==> config.mk <==
export PLATFORM = asap7
export DESIGN_NAME = ctrl_hazard_stage
export DESIGN_NICKNAME = d
export VERILOG_FILES = /design/src/rtl/ctrl_hazard_stage.sv
export SDC_FILE = /design/constraint.sdc
export NUM_CORES = 1
export LEC_CHECK = 0
export BUFFER_PORTS_ARGS = -buffer_cell BUFx2_ASAP7_75t_R
export CORE_UTILIZATION = 54
export CORNER = TC
export CTS_BUF_LIST = BUFx4_ASAP7_75t_R BUFx8_ASAP7_75t_R
export CTS_CLUSTER_SIZE = 40
export DETAILED_ROUTE_END_ITERATION = 8
export PLACE_DENSITY = 0.88
export SYNTH_ARGS = -nofsm -noshare
export SYNTH_HDL_FRONTEND = slang
export SYNTH_SLANG_ARGS = --single-unit
==> constraint.sdc <==
# times in ps, capacitances in fF
create_clock -name clk -period 380 [get_ports clk]
set_input_delay 38 -clock clk [delete_from_list [all_inputs] [get_ports clk]]
set_output_delay 38 -clock clk [all_outputs]
set_load 2 [all_outputs]
==> src/rtl/ctrl_hazard_stage.sv <==
// ctrl_hazard_stage: ID/EX control-bundle register with programmable bubble
// insertion, stall/flush handling and a valid/ready handshake to decode.
// Optional build macro: CTRL_HAZARD_STATS_EN adds a saturating 16-bit
// count of bubble cycles written to ctrl_out (port stat_bubbles).
//
// state  | meaning
// PASS   | ctrl_in is registered each unstalled cycle, or a bubble run starts
// BUBBLE | remaining bubbles of a multi-cycle run are being inserted
module ctrl_hazard_stage #(
  parameter int                CTRL_W      = 13,
  parameter logic [CTRL_W-1:0] BUBBLE_VAL  = {CTRL_W{1'b0}},
  parameter int                MAX_BUBBLES = 3,
  parameter int                CNT_W       = $clog2(MAX_BUBBLES + 1)
) (
  input  logic              clk,
  input  logic              rst_n,
  input  logic [CTRL_W-1:0] ctrl_in,
  input  logic              in_valid,
  output logic              in_ready,
  input  logic              stall,
  input  logic              flush,
  input  logic              bubble_req,
  input  logic [CNT_W-1:0]  bubble_cnt,
  output logic [CTRL_W-1:0] ctrl_out,
  output logic              out_valid,
  output logic [CNT_W-1:0]  bubbles_left,
  output logic              busy
`ifdef CTRL_HAZARD_STATS_EN
  ,
  output logic [15:0]       stat_bubbles
`endif
);

  typedef enum logic {PASS = 1'b0, BUBBLE = 1'b1} state_t;

  localparam logic [CNT_W-1:0] MAX_CNT = CNT_W'(MAX_BUBBLES);
  localparam logic [CNT_W-1:0] ONE_CNT = CNT_W'(1);

  state_t           state;
  logic [CNT_W-1:0] eff_cnt;
  logic             take_bubble;

  // Saturate oversize requests and decide whether a run starts this cycle.
  always_comb begin
    eff_cnt     = (bubble_cnt > MAX_CNT) ? MAX_CNT : bubble_cnt;
    take_bubble = (state == PASS) && bubble_req && (eff_cnt != '0);
    in_ready    = (state == PASS) && !stall && !flush && !take_bubble;
    busy        = (state == BUBBLE);
  end

  // Pipeline register and bubble sequencer; priority reset > flush > stall.
  always_ff @(posedge clk) begin
    if (!rst_n) begin
      state        <= PASS;
      ctrl_out     <= BUBBLE_VAL;
      out_valid    <= 1'b0;
      bubbles_left <= '0;
    end else if (flush) begin
      state        <= PASS;
      ctrl_out     <= BUBBLE_VAL;
      out_valid    <= 1'b0;
      bubbles_left <= '0;
    end else if (!stall) begin
      case (state)
        PASS: begin
          if (take_bubble) begin
            ctrl_out     <= BUBBLE_VAL;
            out_valid    <= 1'b0;
            bubbles_left <= eff_cnt - ONE_CNT;
            state        <= (eff_cnt > ONE_CNT) ? BUBBLE : PASS;
          end else begin
            ctrl_out     <= ctrl_in;
            out_valid    <= in_valid;
          end
        end
        BUBBLE: begin
          // bubbles_left is at least 1 whenever BUBBLE is entered.
          ctrl_out     <= BUBBLE_VAL;
          out_valid    <= 1'b0;
          bubbles_left <= bubbles_left - ONE_CNT;
          if (bubbles_left == ONE_CNT) state <= PASS;
        end
        default: state <= PASS;
      endcase
    end
  end

`ifdef CTRL_HAZARD_STATS_EN
  logic bubble_write;

  assign bubble_write = !flush && !stall && (take_bubble || (state == BUBBLE));

  // Saturating count of bubble cycles actually written to ctrl_out.
  always_ff @(posedge clk) begin
    if (!rst_n) begin
      stat_bubbles <= 16'h0000;
    end else if (bubble_write && (stat_bubbles != 16'hFFFF)) begin
      stat_bubbles <= stat_bubbles + 16'h0001;
    end
  end
`endif

endmodule

## After elaboration in Yosys (flattened, before gate mapping)

Cells that the tools add are included.

- Add/sub/neg operators: 2
- Magnitude comparators: 1
- Equality and inequality tests: 2
- Mux-type cells: 10
- Bitwise gates (word level): 3
- Reductions and logical operators: 11

Operators with widths:

| cell | count |
|---|---|
| $pmux 13 s2 | 1 |
| $mux 13 | 1 |
| $logic_and 1x1->1 | 5 |
| $mux 1 | 4 |
| $pmux 1 s2 | 2 |
| $pmux 2 s2 | 1 |
| $sub 2x1->2 const B | 2 |
| $logic_not 1->1 | 3 |
| $not 1->1 | 3 |
| $eq 2x1->1 const B | 1 |
| $gt 2x1->1 const B | 1 |
| $mux 2 | 1 |
| $ne 2x2->1 const B | 1 |
| $reduce_and 2->1 | 1 |
| $reduce_bool 2->1 | 1 |
| $reduce_or 2->1 | 1 |

- Register bits after elaboration: 17
- Output and inout bits: 18
- Word-level logic and storage cells: 33

## Longest topological paths before layout

Gate-level depths: netlist of run 1.

- Depth after elaboration: 5
- Depth in mapped cells: 5
- Depth with buffers taken out: 4

## Worst setup path after synthesis of run 1

No wires, ideal clock.

- Kind: reg2out
- Start: register state, in the netlist busy
- End: output port in_ready
- Arrival time: 145.1 ps
- Data required time: 342.0 ps
- Setup slack: 196.9 ps
- Cell stages (with the launch flop): 5
- Path through: DFFHQNx1 > BUFx6f > AND3x4 > BUFx6f > AND2x2

- Word-level cells in the longest chain between the ends: 5
- Elaborated cells between the ends (all ways): 7
- Those cells by class: bitwise: 1; reduce/logical: 6

Ends and longest elaborated chain:

| what | line | RTL |
|---|---|---|
| start, declared | 39 | `state_t state;` |
| start signal, assigned | 70 | `state <= (eff_cnt > ONE_CNT) ? BUBBLE : PASS;` |
| $not 1->1 * | -- |  |
| $logic_and 1x1->1 (2 in series) | 46 | `take_bubble = (state == PASS) && bubble_req && (eff_cnt != '0);` |
| $logic_not 1->1 | 47 | `in_ready = (state == PASS) && !stall && !flush && !take_bubble;` |
| $logic_and 1x1->1 * | 47 |  |
| end, declared | 19 | `output logic in_ready,` |

Mark *: on every way between the ends. The rest lies on a longest branch, timed or not.

## Worst setup path after layout of run 1

Ends and elaborated chain as after synthesis.

==> impl_summary.log, run 1 <==
INFO  metric cts_root_buffer = BUFx4_ASAP7_75t_R
INFO  metric syn-num-nets = 110
INFO  metric fmaxAchievable = ~3800 MHz
INFO  metric cts_max_level = 1
INFO  metric gpl.final_weighted_congestion = 0.501
INFO  metric wl = 217 um
INFO  metric yosysWarnings = 1
INFO  metric initial_utilization = 55.9%
INFO  metric design_area = 15.7 um2
INFO  metric cts_post_setup_buffers_inserted = 0
INFO  metric die_x_extent = 6.73 um
INFO  metric synth_comb_area_leader = simple AND/OR/NAND/NOR gates
INFO  metric worst_skew_pair.late_latency = roughly 50 ps
INFO  metric setup_repair_after_global_routing_missed_its_margin = false
INFO  metric cts_buffers = 3
INFO  metric tritoncts_num_sinks = 17
INFO  metric floorplan.rows = 17
INFO  metric totalNegativeSetupSlack = 0 ps
INFO  metric critPathRequiredTime = roughly 340 ps
INFO  metric clkTransAtPathRegs = between 20 and 25 ps
INFO  metric post_cts_hold_buffer_count = 0
INFO  metric finalNetCount = 149
INFO  metric portion_of_the_clock_cycle_consumed_by_the_worst_path_in_the_final_layout = 69.8%
INFO  metric setup.worst_path.end_class = output port
INFO  metric crit_chain = AND3x4 -> AND2x2 -> BUFx2
INFO  metric fin_skew = 1.25 ps
INFO  metric antenna_cells_inserted = 0
INFO  metric yosys.area_share.simple = roughly a quarter
INFO  metric routed_via_density = 5.44
INFO  metric floorplan.core_area = 21.6 um2
INFO  metric layout-drive-gt1-share = a little under three fifths
INFO  metric buffer_ports.inserted = 38
INFO  metric grt_start_max_net_pins = 18
INFO  metric period_minus_slack = 265 ps
INFO  metric via_count_of_the_first_global_routing_pass = ~940
INFO  metric cts_tree = done
INFO  metric power_per_cell_area = 6710 mW/mm2
INFO  metric crit_path_start_kind = register
INFO  metric n_fill_cell = 117
INFO  metric register_area = 4.96 um2
INFO  metric drc_markers = 0
INFO  metric multi_input_comb_area = a little under 6 um2
INFO  metric post_synth_num_cell_types = 17
INFO  metric run_status = completed
INFO  metric finalSetupViolCount = 0
INFO  metric worstHoldPathType = primary input to register
INFO  metric reg2reg_setup_slack = ~190 ps
INFO  metric crit_path_max_fanout = 15
INFO  metric synthDominantCellAreaShare = 41.1%
INFO  metric die_y = 6.73 um
INFO  metric detailed_place.area = about 15 um2
INFO  metric die-area = 45.2 um2
INFO  metric p_sw_share = between 20% and 30%
INFO  metric final_antenna_net_count = 0
INFO  metric detailroute.wirelength.m3 = 96 um
INFO  metric grt_use_total = 6.13%
INFO  metric sequential_area_share_after_synthesis = 41.1%
INFO  metric mappedNetlistArea = 12.1 um2
INFO  metric synthesis.area_per_instance = 0.135 um2
INFO  metric crit_family = flip-flops
INFO  metric power.internal = 0.0793 mW
INFO  metric first_iter_violations = 28
INFO  metric pwr-share-seq = a little over half
INFO  metric yosys.area.top_type = DFFHQNx1_ASAP7_75t_R
INFO  metric synthCells = 89
INFO  metric dpl.cell_count = 157
INFO  metric post-synth-top-count-cell = INVx1_ASAP7_75t_R
INFO  metric cts_max_path_buffers = 2
INFO  metric tightestPinTransition = 76.1 ps
INFO  metric synthTopCellsByArea = DFFHQNx1_ASAP7_75t_R 41%, AND2x4_ASAP7_75t_R 11%, AO22x2_ASAP7_75t_R 11%, INVx1_ASAP7_75t_R 7.3%, AND2x2_ASAP7_75t_R 6.5%
INFO  metric synth-compound-area-share = 22.1%
INFO  metric pre_cts_ws = 163 ps
INFO  metric timing.setup.critical_path_class = register to output port
INFO  metric grt_first_pass_wirelength = approximately 350 um
INFO  metric irDropWorstVdd = 2240 uV
INFO  metric syn_to_final_growth = 30.6%
INFO  metric clock_power_share = 30.6%
INFO  metric p_switching = 0.0262 mW
INFO  metric slew-limit-headroom = about three quarters
INFO  metric final_max_slew_viol_count = 0
INFO  metric leakagePower = 14.9 nW
INFO  metric detail_route.wirelength.m2 = 76 um
INFO  metric synth.top_cells.by_count = 20 x INVx1_ASAP7_75t_R, 17 x DFFHQNx1_ASAP7_75t_R, 9 x AND2x2_ASAP7_75t_R, 9 x AND2x4_ASAP7_75t_R, 9 x AO22x2_ASAP7_75t_R
INFO  metric fin_util = 73.0%
INFO  metric dpl_hpwl = 171 um
INFO  metric power.share.combinational = between 10% and 20%
INFO  metric cts_repair_resize_count = 0
INFO  metric maxCapViolCount = 0
INFO  metric timing.critical_path.slowest_cell_delay = about 81 ps
INFO  metric final_cell_count_no_fill = ~160
INFO  metric cpMaxStageDelayCell = DFFHQNx1_ASAP7_75t_R
INFO  metric routedWlPerCell = ~1.3 um
INFO  metric postSynth.asyncResetShare = 0%
INFO  metric cp_data_arrival_time = between 200 and 250 ps
INFO  metric finalWorstSetupSlack = 115 ps
INFO  metric yosys.area_share.adder = 0%
INFO  metric pre_antenna_drt_iters = 2
INFO  metric synth.ff_latch_count = 17
INFO  metric gr-total-overflow = 0
INFO  metric io_pins = 39
INFO  metric hold_violations = 0
INFO  metric via_count = just under 900
INFO  metric sum_of_buffers_and_inverters_on_the_critical_path = 1
INFO  metric ys_dominant_reg_cell = DFFHQNx1_ASAP7_75t_R
INFO  metric synthXorXnorAreaFrac = roughly 1.3%
INFO  metric m4RoutedLength = roughly 22 um
worst min-delay path: cells and delay by family:
kind | cells | cell delay (ps)
AOI/OAI and AO/OA | 1 | 19
buffers and inverters | 1 | 15
and+or+nand+nor | 1 | 17
cell usage in the layout, fill, tap and decap left out, drive strengths merged:
master  Yosys  routed
BUF         4      41
INV        20      21
AND2       18      18
DFFHQN     17      17
AO22       14      14
AO21        4       4
OR3         3       3
OAI21       2       2
NAND2       2       2
AND4        2       2
AND3        1       1
XOR2        1       1
OA211       1       1
layer usage:
metal	share of wire [%]	vias up	track usage (%)
M3	44	53	11.9
M1	-	362	-
M5	9.7	0	3.88
M2	35	438	11.9
M7	0	-	0
M4	10	23	2.53
M6	0	0	0
stage by stage:
| step | total power, mW | hold WS (ps) |
|---|---|---|
| global route | 0.108 | 20.6 |
| CTS | 0.106 | 21.9 |
| global placement | 0.0753 | 69.1 |
| floorplan | 0.0700 | 61.5 |
| detailed placement | 0.0755 | 71.1 |
| finish | 0.106 | 21.3 |
state kept, by name, indices dropped and copies added (netlist names):
signal,cells
ctrl_out,13
bubbles_left,2
busy,1
out_valid,1
cell type report:
| type | count | area share (%) |
|---|---|---|
| flip-flops and latches | 17 | 31.5 |
| inverters | 20 | 5.56 |
| multi-input cells | 48 | 36.8 |
| well taps | 34 | 6.30 |
| clock buffers | 3 | 1.94 |
| repair buffers | 38 | 17.6 |
| clock inverters | 1 | 0.370 |
logic make-up (layout without fill, tap and decap cells):
family                    Yosys count  count (layout)
and+or+nand+nor                    26              26
xor gates and xnor gates            1               1
DFF                                17              17
AOI/OAI and AO/OA                  21              21
buffers and inverters              24              62
path summary, 6_finish.rpt:
kind              depth (start not counted)       startpoint         endpoint
setup / recovery                          3             busy         in_ready
hold reg to reg                           2  bubbles_left[1]  bubbles_left[1]
hold / removal                            3       ctrl_in[6]      ctrl_out[6]
setup reg to reg                          3             busy      ctrl_out[9]
power by group through the flow:
stage | clock network, mW | registers (mW) | logic [mW]
2_1_floorplan | 0 | 0.0571 | 0.0128
3_3_place_gp | 0 | 0.0573 | 0.0180
3_5_place_dp | 0 | 0.0574 | 0.0181
4_1_cts | 0.0323 | 0.0552 | 0.0182
5_1_grt | 0.0341 | 0.0552 | 0.0189
6_report | 0.0323 | 0.0552 | 0.0181
(Power assumes the default switching activity.)
==> run 2, diff against run 1 <==
--- a/config.mk
+++ b/config.mk
@@ -6,12 +6,13 @@
 export NUM_CORES = 1
 export LEC_CHECK = 0
 export BUFFER_PORTS_ARGS = -buffer_cell BUFx2_ASAP7_75t_R
-export CORE_UTILIZATION = 54
+export CORE_ASPECT_RATIO = 0.7
+export CORE_UTILIZATION = 50
 export CORNER = TC
 export CTS_BUF_LIST = BUFx4_ASAP7_75t_R BUFx8_ASAP7_75t_R
 export CTS_CLUSTER_SIZE = 40
 export DETAILED_ROUTE_END_ITERATION = 8
-export PLACE_DENSITY = 0.88
+export PLACE_DENSITY = 0.82
 export SYNTH_ARGS = -nofsm -noshare
 export SYNTH_HDL_FRONTEND = slang
 export SYNTH_SLANG_ARGS = --single-unit
==> constraint.sdc (replaced) <==
# times in ps, capacitances in fF
create_clock -name clk -period 260 [get_ports clk]
set_input_delay 26 -clock clk [delete_from_list [all_inputs] [get_ports clk]]
set_output_delay 26 -clock clk [all_outputs]
set_load 2 [all_outputs]
==> impl_summary.log, run 2 (same netlist as run 1, synthesis figures left out) <==
INFO  metric floorplan.core_area = 22.0 um2 (+2.2%)
INFO  metric cpMaxStageDelayCell = DFFHQNx2_ASAP7_75t_R
INFO  metric buffer_ports.inserted = 38 (unchanged)
INFO  metric cts_tree = done
INFO  metric reg2reg_setup_slack = 76 ps (-115 ps)
INFO  metric gr-total-overflow = 0 (unchanged)
INFO  metric routedWlPerCell = 1.45 um (+7.2%)
INFO  metric final_antenna_net_count = 0 (unchanged)
INFO  metric gpl.final_weighted_congestion = 0.512 (+2.2%)
INFO  metric crit_path_end = in_ready
INFO  metric via_count_of_the_first_global_routing_pass = 856 (-9.1%)
INFO  metric critPathRequiredTime = 234 ps (-108 ps)
INFO  metric final_common_cell = BUFx2_ASAP7_75t_R
INFO  metric drc_markers = 0 (unchanged)
INFO  metric cp-startpoint = busy
INFO  metric fin_util = 70.9% (-2.1 points)
INFO  metric die-area = 48.1 um2 (+6.3%)
INFO  metric critical_path.reg2reg.startpoint = busy
INFO  metric final_max_slew_viol_count = 0 (unchanged)
INFO  metric setup_repair_after_global_routing_missed_its_margin = false
INFO  metric period_minus_slack = between 200 and 250 ps
INFO  metric finalSetupViolCount = 0 (unchanged)
INFO  metric cts_max_level = 1 (unchanged)
INFO  metric clkTransAtPathRegs = 20 ps (-2 ps)
INFO  metric largest_register = ctrl_out
INFO  metric wl = 224 um (+3.2%)
INFO  metric min_delay_startpoint = ctrl_in[5]
INFO  metric maxCapViolCount = 0 (unchanged)
INFO  metric antenna_cells_inserted = 0 (unchanged)
INFO  metric timing.setup.critical_path_class = register to output port
INFO  metric worst_skew_pair.late_latency = 50 ps (about the same)
INFO  metric worstReg2RegEnd = bubbles_left[1]
INFO  metric portion_of_the_clock_cycle_consumed_by_the_worst_path_in_the_final_layout = 95.7%
INFO  metric floorplan.rows = 14 (-3)
INFO  metric grt_start_max_net_pins = 18 (unchanged)
INFO  metric fin_skew = 2.32 ps (+1.07 ps)
INFO  metric dpl_hpwl = 179 um (+4.4%)
INFO  metric run_status = completed
INFO  metric syn_to_final_growth = 29.6%
INFO  metric leakagePower = 15.0 nW (+0.82%)
INFO  metric grt_first_pass_wirelength = 368 um (+4.8%)
INFO  metric largest_registers = ctrl_out (13), bubbles_left (2)
INFO  metric slew-limit-headroom = 75.9% (-0.29 points)
INFO  metric cp_data_arrival_time = 223 ps (-4 ps)
INFO  metric fmaxAchievable = 4020 MHz
INFO  metric mostFrequentLayoutCells = 38 x BUFx2_ASAP7_75t_R, 20 x INVx1_ASAP7_75t_R, 16 x DFFHQNx1_ASAP7_75t_R
INFO  metric crit_path_start_kind = register
INFO  metric largest_register_ffs = 13 (unchanged)
INFO  metric setup.worst_path.end_class = output port
INFO  metric irDropWorstVdd = 5640 uV (+150%)
INFO  metric cts_root_buffer = BUFx4_ASAP7_75t_R
INFO  metric ff2ff_path_depth = 3 (unchanged)
INFO  metric pre_antenna_drt_iters = 2 (unchanged)
INFO  metric layout-drive-gt1-share = 58.3% (+0.79 points)
INFO  metric die_y = 6.11 um (-9.2%)
INFO  metric totalNegativeSetupSlack = 0 ps (unchanged)
INFO  metric n_fill_cell = 115 (-1.7%)
INFO  metric via_count = 862 (-1.6%)
INFO  metric hold_violations = 0 (unchanged)
INFO  metric crit_path_max_fanout = 15 (unchanged)
INFO  metric finalNetCount = 149 (unchanged)
INFO  metric die_x_extent = 7.87 um (+17%)
INFO  metric routed_via_density = 5.56 (+2.2%)
INFO  metric crit_chain = AND3x4 -> AND2x2 -> BUFx2
INFO  metric cts_max_path_buffers = 2 (unchanged)
INFO  metric power_per_cell_area = 10200 mW/mm2 (+51%)
INFO  metric grt_use_total = 6.31% (+0.18 points)
INFO  metric hold_slack = 10.6 ps (-10.8 ps)
INFO  metric tritoncts_num_sinks = 17 (unchanged)
INFO  metric worstHoldPathType = primary input to register
INFO  metric tightestPinTransition = 77.0 ps (+0.932 ps)
INFO  metric first_iter_violations = 19 (-32%)
INFO  metric cts_buffers = 3 (unchanged)
INFO  metric io_pins = 39 (unchanged)
INFO  metric initial_utilization = 54.7% (-1.2 points)
INFO  metric timing.critical_path.slowest_cell_delay = 79 ps (-2 ps)
## run 2: cell types whose count changed in the layout (fill, tap and decap cells not counted), sizes merged
cell and delta:
BUF +1, INV -1
## run 2: per-stage QoR
stage	power (mW)	instance area, um2	instances	setup WS, ps
global placement	0.110	15.2	151	65.9
CTS	0.159	15.6	155	6.85
floorplan	0.102	12.1	89	82.3
finish	0.159	15.6	155	11.2
global route	0.163	15.6	155	5.06
detailed placement	0.110	15.2	151	63.9
## run 2: worst min-delay path by stage
stage                             end  slack, ps  cells past startpoint
after floorplan           ctrl_out[0]         49                      2
after global placement    ctrl_out[7]         67                      3
after detailed placement  ctrl_out[5]         67                      3
after CTS                 ctrl_out[5]         10                      3
after global routing      ctrl_out[4]          9                      3
final                     ctrl_out[5]         11                      3
## run 2: metal layers
metal  GRT usage [%]  vias up  routed length (um)
M1                 -      362                   -
M2              12.8      419                  86
M3              10.9       58                  90
M4              4.63       23                  28
M5              3.07        0                  19
M6                 0        0                   0
M7                 0        -                   0
## run 2: layout make-up
| class | instances | area (um2) | share of cell area, % |
|---|---|---|---|
| multi-input cells | 48 | 5.79 | 37.0 |
| flip-flops and latches | 17 | 4.97 | 31.8 |
| well taps | 28 | 0.816 | 5.22 |
| clock buffers | 4 | 0.408 | 2.61 |
| inverters | 20 | 0.875 | 5.60 |
| repair buffers | 38 | 2.77 | 17.7 |
## run 2: power by group
part	total [mW]	switching (mW)	internal, mW
Clock	0.0513	0.0237	0.0276
Combinational	0.0265	0.0121	0.0144
Sequential	0.0808	0.00101	0.0798
Total	0.159	0.0368	0.122
## run 2: what timing repair did
item,CTS,global route
hold buffers,0,0
setup buffers,0,0
endpoints found under the setup margin,0,1
gates resized for setup,0,1
## run 2: critical path, delay by kind of cell, from the launching register on
family	cells	cell delay, ps
buffers and inverters	1	21
flip-flops	1	79
AND/OR/NAND/NOR	2	70
==> run 3, diff against run 2 <==
--- a/config.mk
+++ b/config.mk
@@ -6,13 +6,12 @@
 export NUM_CORES = 1
 export LEC_CHECK = 0
 export BUFFER_PORTS_ARGS = -buffer_cell BUFx2_ASAP7_75t_R
-export CORE_ASPECT_RATIO = 0.7
-export CORE_UTILIZATION = 50
+export CORE_ASPECT_RATIO = 1.75
+export CORE_UTILIZATION = 35
 export CORNER = TC
 export CTS_BUF_LIST = BUFx4_ASAP7_75t_R BUFx8_ASAP7_75t_R
 export CTS_CLUSTER_SIZE = 40
 export DETAILED_ROUTE_END_ITERATION = 8
-export PLACE_DENSITY = 0.82
 export SYNTH_ARGS = -nofsm -noshare
 export SYNTH_HDL_FRONTEND = slang
 export SYNTH_SLANG_ARGS = --single-unit
==> impl_summary.log, run 3 (same netlist as run 1, synthesis figures left out) <==
INFO  metric cts_max_level = 1 (unchanged)
INFO  metric finalWorstSetupSlack = 9.48 ps (-1.68 ps)
INFO  metric drc_markers = 0 (unchanged)
INFO  metric cts_buffers = 3 (unchanged)
INFO  metric reg2reg_setup_slack = 75 ps (about the same)
INFO  metric totalNegativeSetupSlack = 0 ps (unchanged)
INFO  metric mostFrequentLayoutCells = 38 x BUFx2_ASAP7_75t_R, 20 x INVx1_ASAP7_75t_R, 16 x DFFHQNx1_ASAP7_75t_R
INFO  metric setup.worst_path.end_class = output port
INFO  metric die_x_extent = 6.44 um (-18%)
INFO  metric globalRoute.busiestLayer = M2
INFO  metric timing.critical_path.slowest_cell_delay = 79 ps (about the same)
INFO  metric dpl_hpwl = 171 um (-4.6%)
INFO  metric via_count_of_the_first_global_routing_pass = 861 (+0.58%)
INFO  metric cts_tree = done
INFO  metric routedWlPerCell = 1.19 um (-18%)
INFO  metric tritoncts_num_sinks = 17 (unchanged)
INFO  metric crit_chain = AND3x4 -> AND2x2 -> BUFx2
INFO  metric final_antenna_net_count = 0 (unchanged)
INFO  metric routed_via_density = 4.64 (-17%)
INFO  metric die_y = 9.76 um (+60%)
INFO  metric pre_antenna_drt_iters = 2 (unchanged)
INFO  metric crit_path_start_kind = register
INFO  metric irDropWorstVdd = 2520 uV (-55%)
INFO  metric m3_usage = 7.86% (-3.0 points)
INFO  metric hold_violations = 0 (unchanged)
INFO  metric cts_root_buffer = BUFx4_ASAP7_75t_R
INFO  metric worstReg2RegEnd = bubbles_left[1]
INFO  metric tightestPinTransition = 77.2 ps (+0.144 ps)
INFO  metric sum_of_buffers_and_inverters_on_the_critical_path = 1 (unchanged)
INFO  metric buffer_ports.inserted = 38 (unchanged)
INFO  metric grt_use_total = 4.47% (-1.8 points)
INFO  metric layout-drive-gt1-share = 58.3% (unchanged)
INFO  metric die-area = 62.8 um2 (+31%)
INFO  metric slew-limit-headroom = 75.9% (about the same)
INFO  metric crit_path_max_fanout = 15 (unchanged)
INFO  metric floorplan.core_area = 33.1 um2 (+50%)
INFO  metric crit_path_end = in_ready
INFO  metric fmaxAchievable = 3990 MHz (-0.67%)
INFO  metric worstHoldPathType = primary input to register
INFO  metric critPathRequiredTime = 234 ps (about the same)
INFO  metric syn_to_final_growth = 36.0%
INFO  metric finalNetCount = 149 (unchanged)
INFO  metric final_max_slew_viol_count = 0 (unchanged)
INFO  metric maxCapViolCount = 0 (unchanged)
INFO  metric timing.setup.critical_path_class = register to output port
INFO  metric grt_first_pass_wirelength = 366 um (-0.54%)
INFO  metric cp_data_arrival_time = 225 ps (+2 ps)
INFO  metric power_per_cell_area = 9360 mW/mm2 (-7.7%)
INFO  metric grt_start_max_net_pins = 18 (unchanged)
INFO  metric worst_skew_pair.late_latency = 51 ps (about the same)
INFO  metric gpl.final_weighted_congestion = 0.497 (-3.1%)
INFO  metric finalSetupViolCount = 0 (unchanged)
INFO  metric wl = 218 um (-2.7%)
INFO  metric gr-total-overflow = 0 (unchanged)
INFO  metric portion_of_the_clock_cycle_consumed_by_the_worst_path_in_the_final_layout = 96.4% (+0.65 points)
INFO  metric largest_registers = ctrl_out (13), bubbles_left (2)
INFO  metric largest_register = ctrl_out
INFO  metric n_fill_cell = 189 (+64%)
INFO  metric floorplan.rows = 28 (+14)
INFO  metric ff2ff_path_depth = 3 (unchanged)
INFO  metric via_count = 849 (-1.5%)
INFO  metric grtUsagem2 = 9.57% (-3.2 points)
INFO  metric crit_family = flip-flops
INFO  metric cpMaxStageDelayCell = DFFHQNx2_ASAP7_75t_R
INFO  metric run_status = completed
INFO  metric first_iter_violations = 18 (-1)
INFO  metric io_pins = 39 (unchanged)
INFO  metric global_route.usage.m4 = 1.81% (-2.8 points)
INFO  metric setup_repair_after_global_routing_missed_its_margin = false
INFO  metric clkTransAtPathRegs = 21 ps (+2 ps)
INFO  metric cp-startpoint = busy
INFO  metric initial_utilization = 36.5% (-18 points)
INFO  metric critical_path_cell_count = 3 (unchanged)
INFO  metric leakagePower = 14.9 nW (-0.46%)
INFO  metric final_common_cell = BUFx2_ASAP7_75t_R
INFO  metric cts_max_path_buffers = 2 (unchanged)
INFO  metric pre_cts_ws = 63.6 ps (-0.294 ps)
INFO  metric largest_register_ffs = 13 (unchanged)
INFO  metric fin_skew = 3.01 ps (+0.685 ps)
INFO  metric antenna_cells_inserted = 0 (unchanged)
INFO  metric critical_path.reg2reg.startpoint = busy
INFO  metric period_minus_slack = 251 ps (+1.68 ps)
-- run 3: layer usage --
metal,wire [um],vias to the layer above
M3,91,47
M1,-,362
M6,0,0
M4,20,21
M7,0,-
M5,17,0
M2,88,419
-- run 3: final cells by class --
type | count | area [um2] | share of cell area, %
Timing Repair Buffer | 38 | 2.77 | 16.9
Clock buffer | 3 | 0.306 | 1.87
Clock inverter | 1 | 0.0583 | 0.356
Multi-Input combinational cell | 48 | 5.79 | 35.3
Tap cell | 56 | 1.63 | 9.96
Sequential cell | 17 | 4.97 | 30.3
Inverter | 20 | 0.875 | 5.33
-- run 3: how the worst min path moves through the flow --
stage                   to       start  cells after the start  slack (ps)
2_1_floorplan  ctrl_out[0]  ctrl_in[0]                      2          49
3_3_place_gp   ctrl_out[2]  ctrl_in[2]                      3          67
3_5_place_dp   ctrl_out[1]  ctrl_in[1]                      3          67
4_1_cts        ctrl_out[4]  ctrl_in[4]                      3          10
5_1_grt        ctrl_out[1]  ctrl_in[1]                      3           9
6_report       ctrl_out[4]  ctrl_in[4]                      3          10
-- run 3: stage by stage --
step	hold WS (ps)	area (um2)	util (%)	std cells	power, mW
2_1_floorplan	49.5	12.1	-	89	0.102
3_3_place_gp	66.8	16.0	48.5	179	0.110
3_5_place_dp	66.7	16.0	48.5	179	0.110
4_1_cts	9.63	16.4	49.6	183	0.155
5_1_grt	8.97	16.4	49.6	183	0.158
6_report	9.52	16.4	49.6	183	0.154
-- run 3: timing repair --
action,in CTS,in global routing
hold buffers,0,0
setup buffers,0,0
resized for setup,0,1
setup endpoints to repair,0,1
hold endpoints to repair,0,0
-- run 3: power by group --
part	internal, mW	total [mW]	switching (mW)
registers	0.0797	0.0807	0.000980
clock network	0.0219	0.0465	0.0246
logic	0.0144	0.0264	0.0120
-- run 3: worst reg2reg max path, stage by stage, from the launching register on --
cell and delay (ps):
DFFHQNx2_ASAP7_75t_R 79, AO21x1_ASAP7_75t_R 42, NAND2x1_ASAP7_75t_R 16, AND4x2_ASAP7_75t_R 35
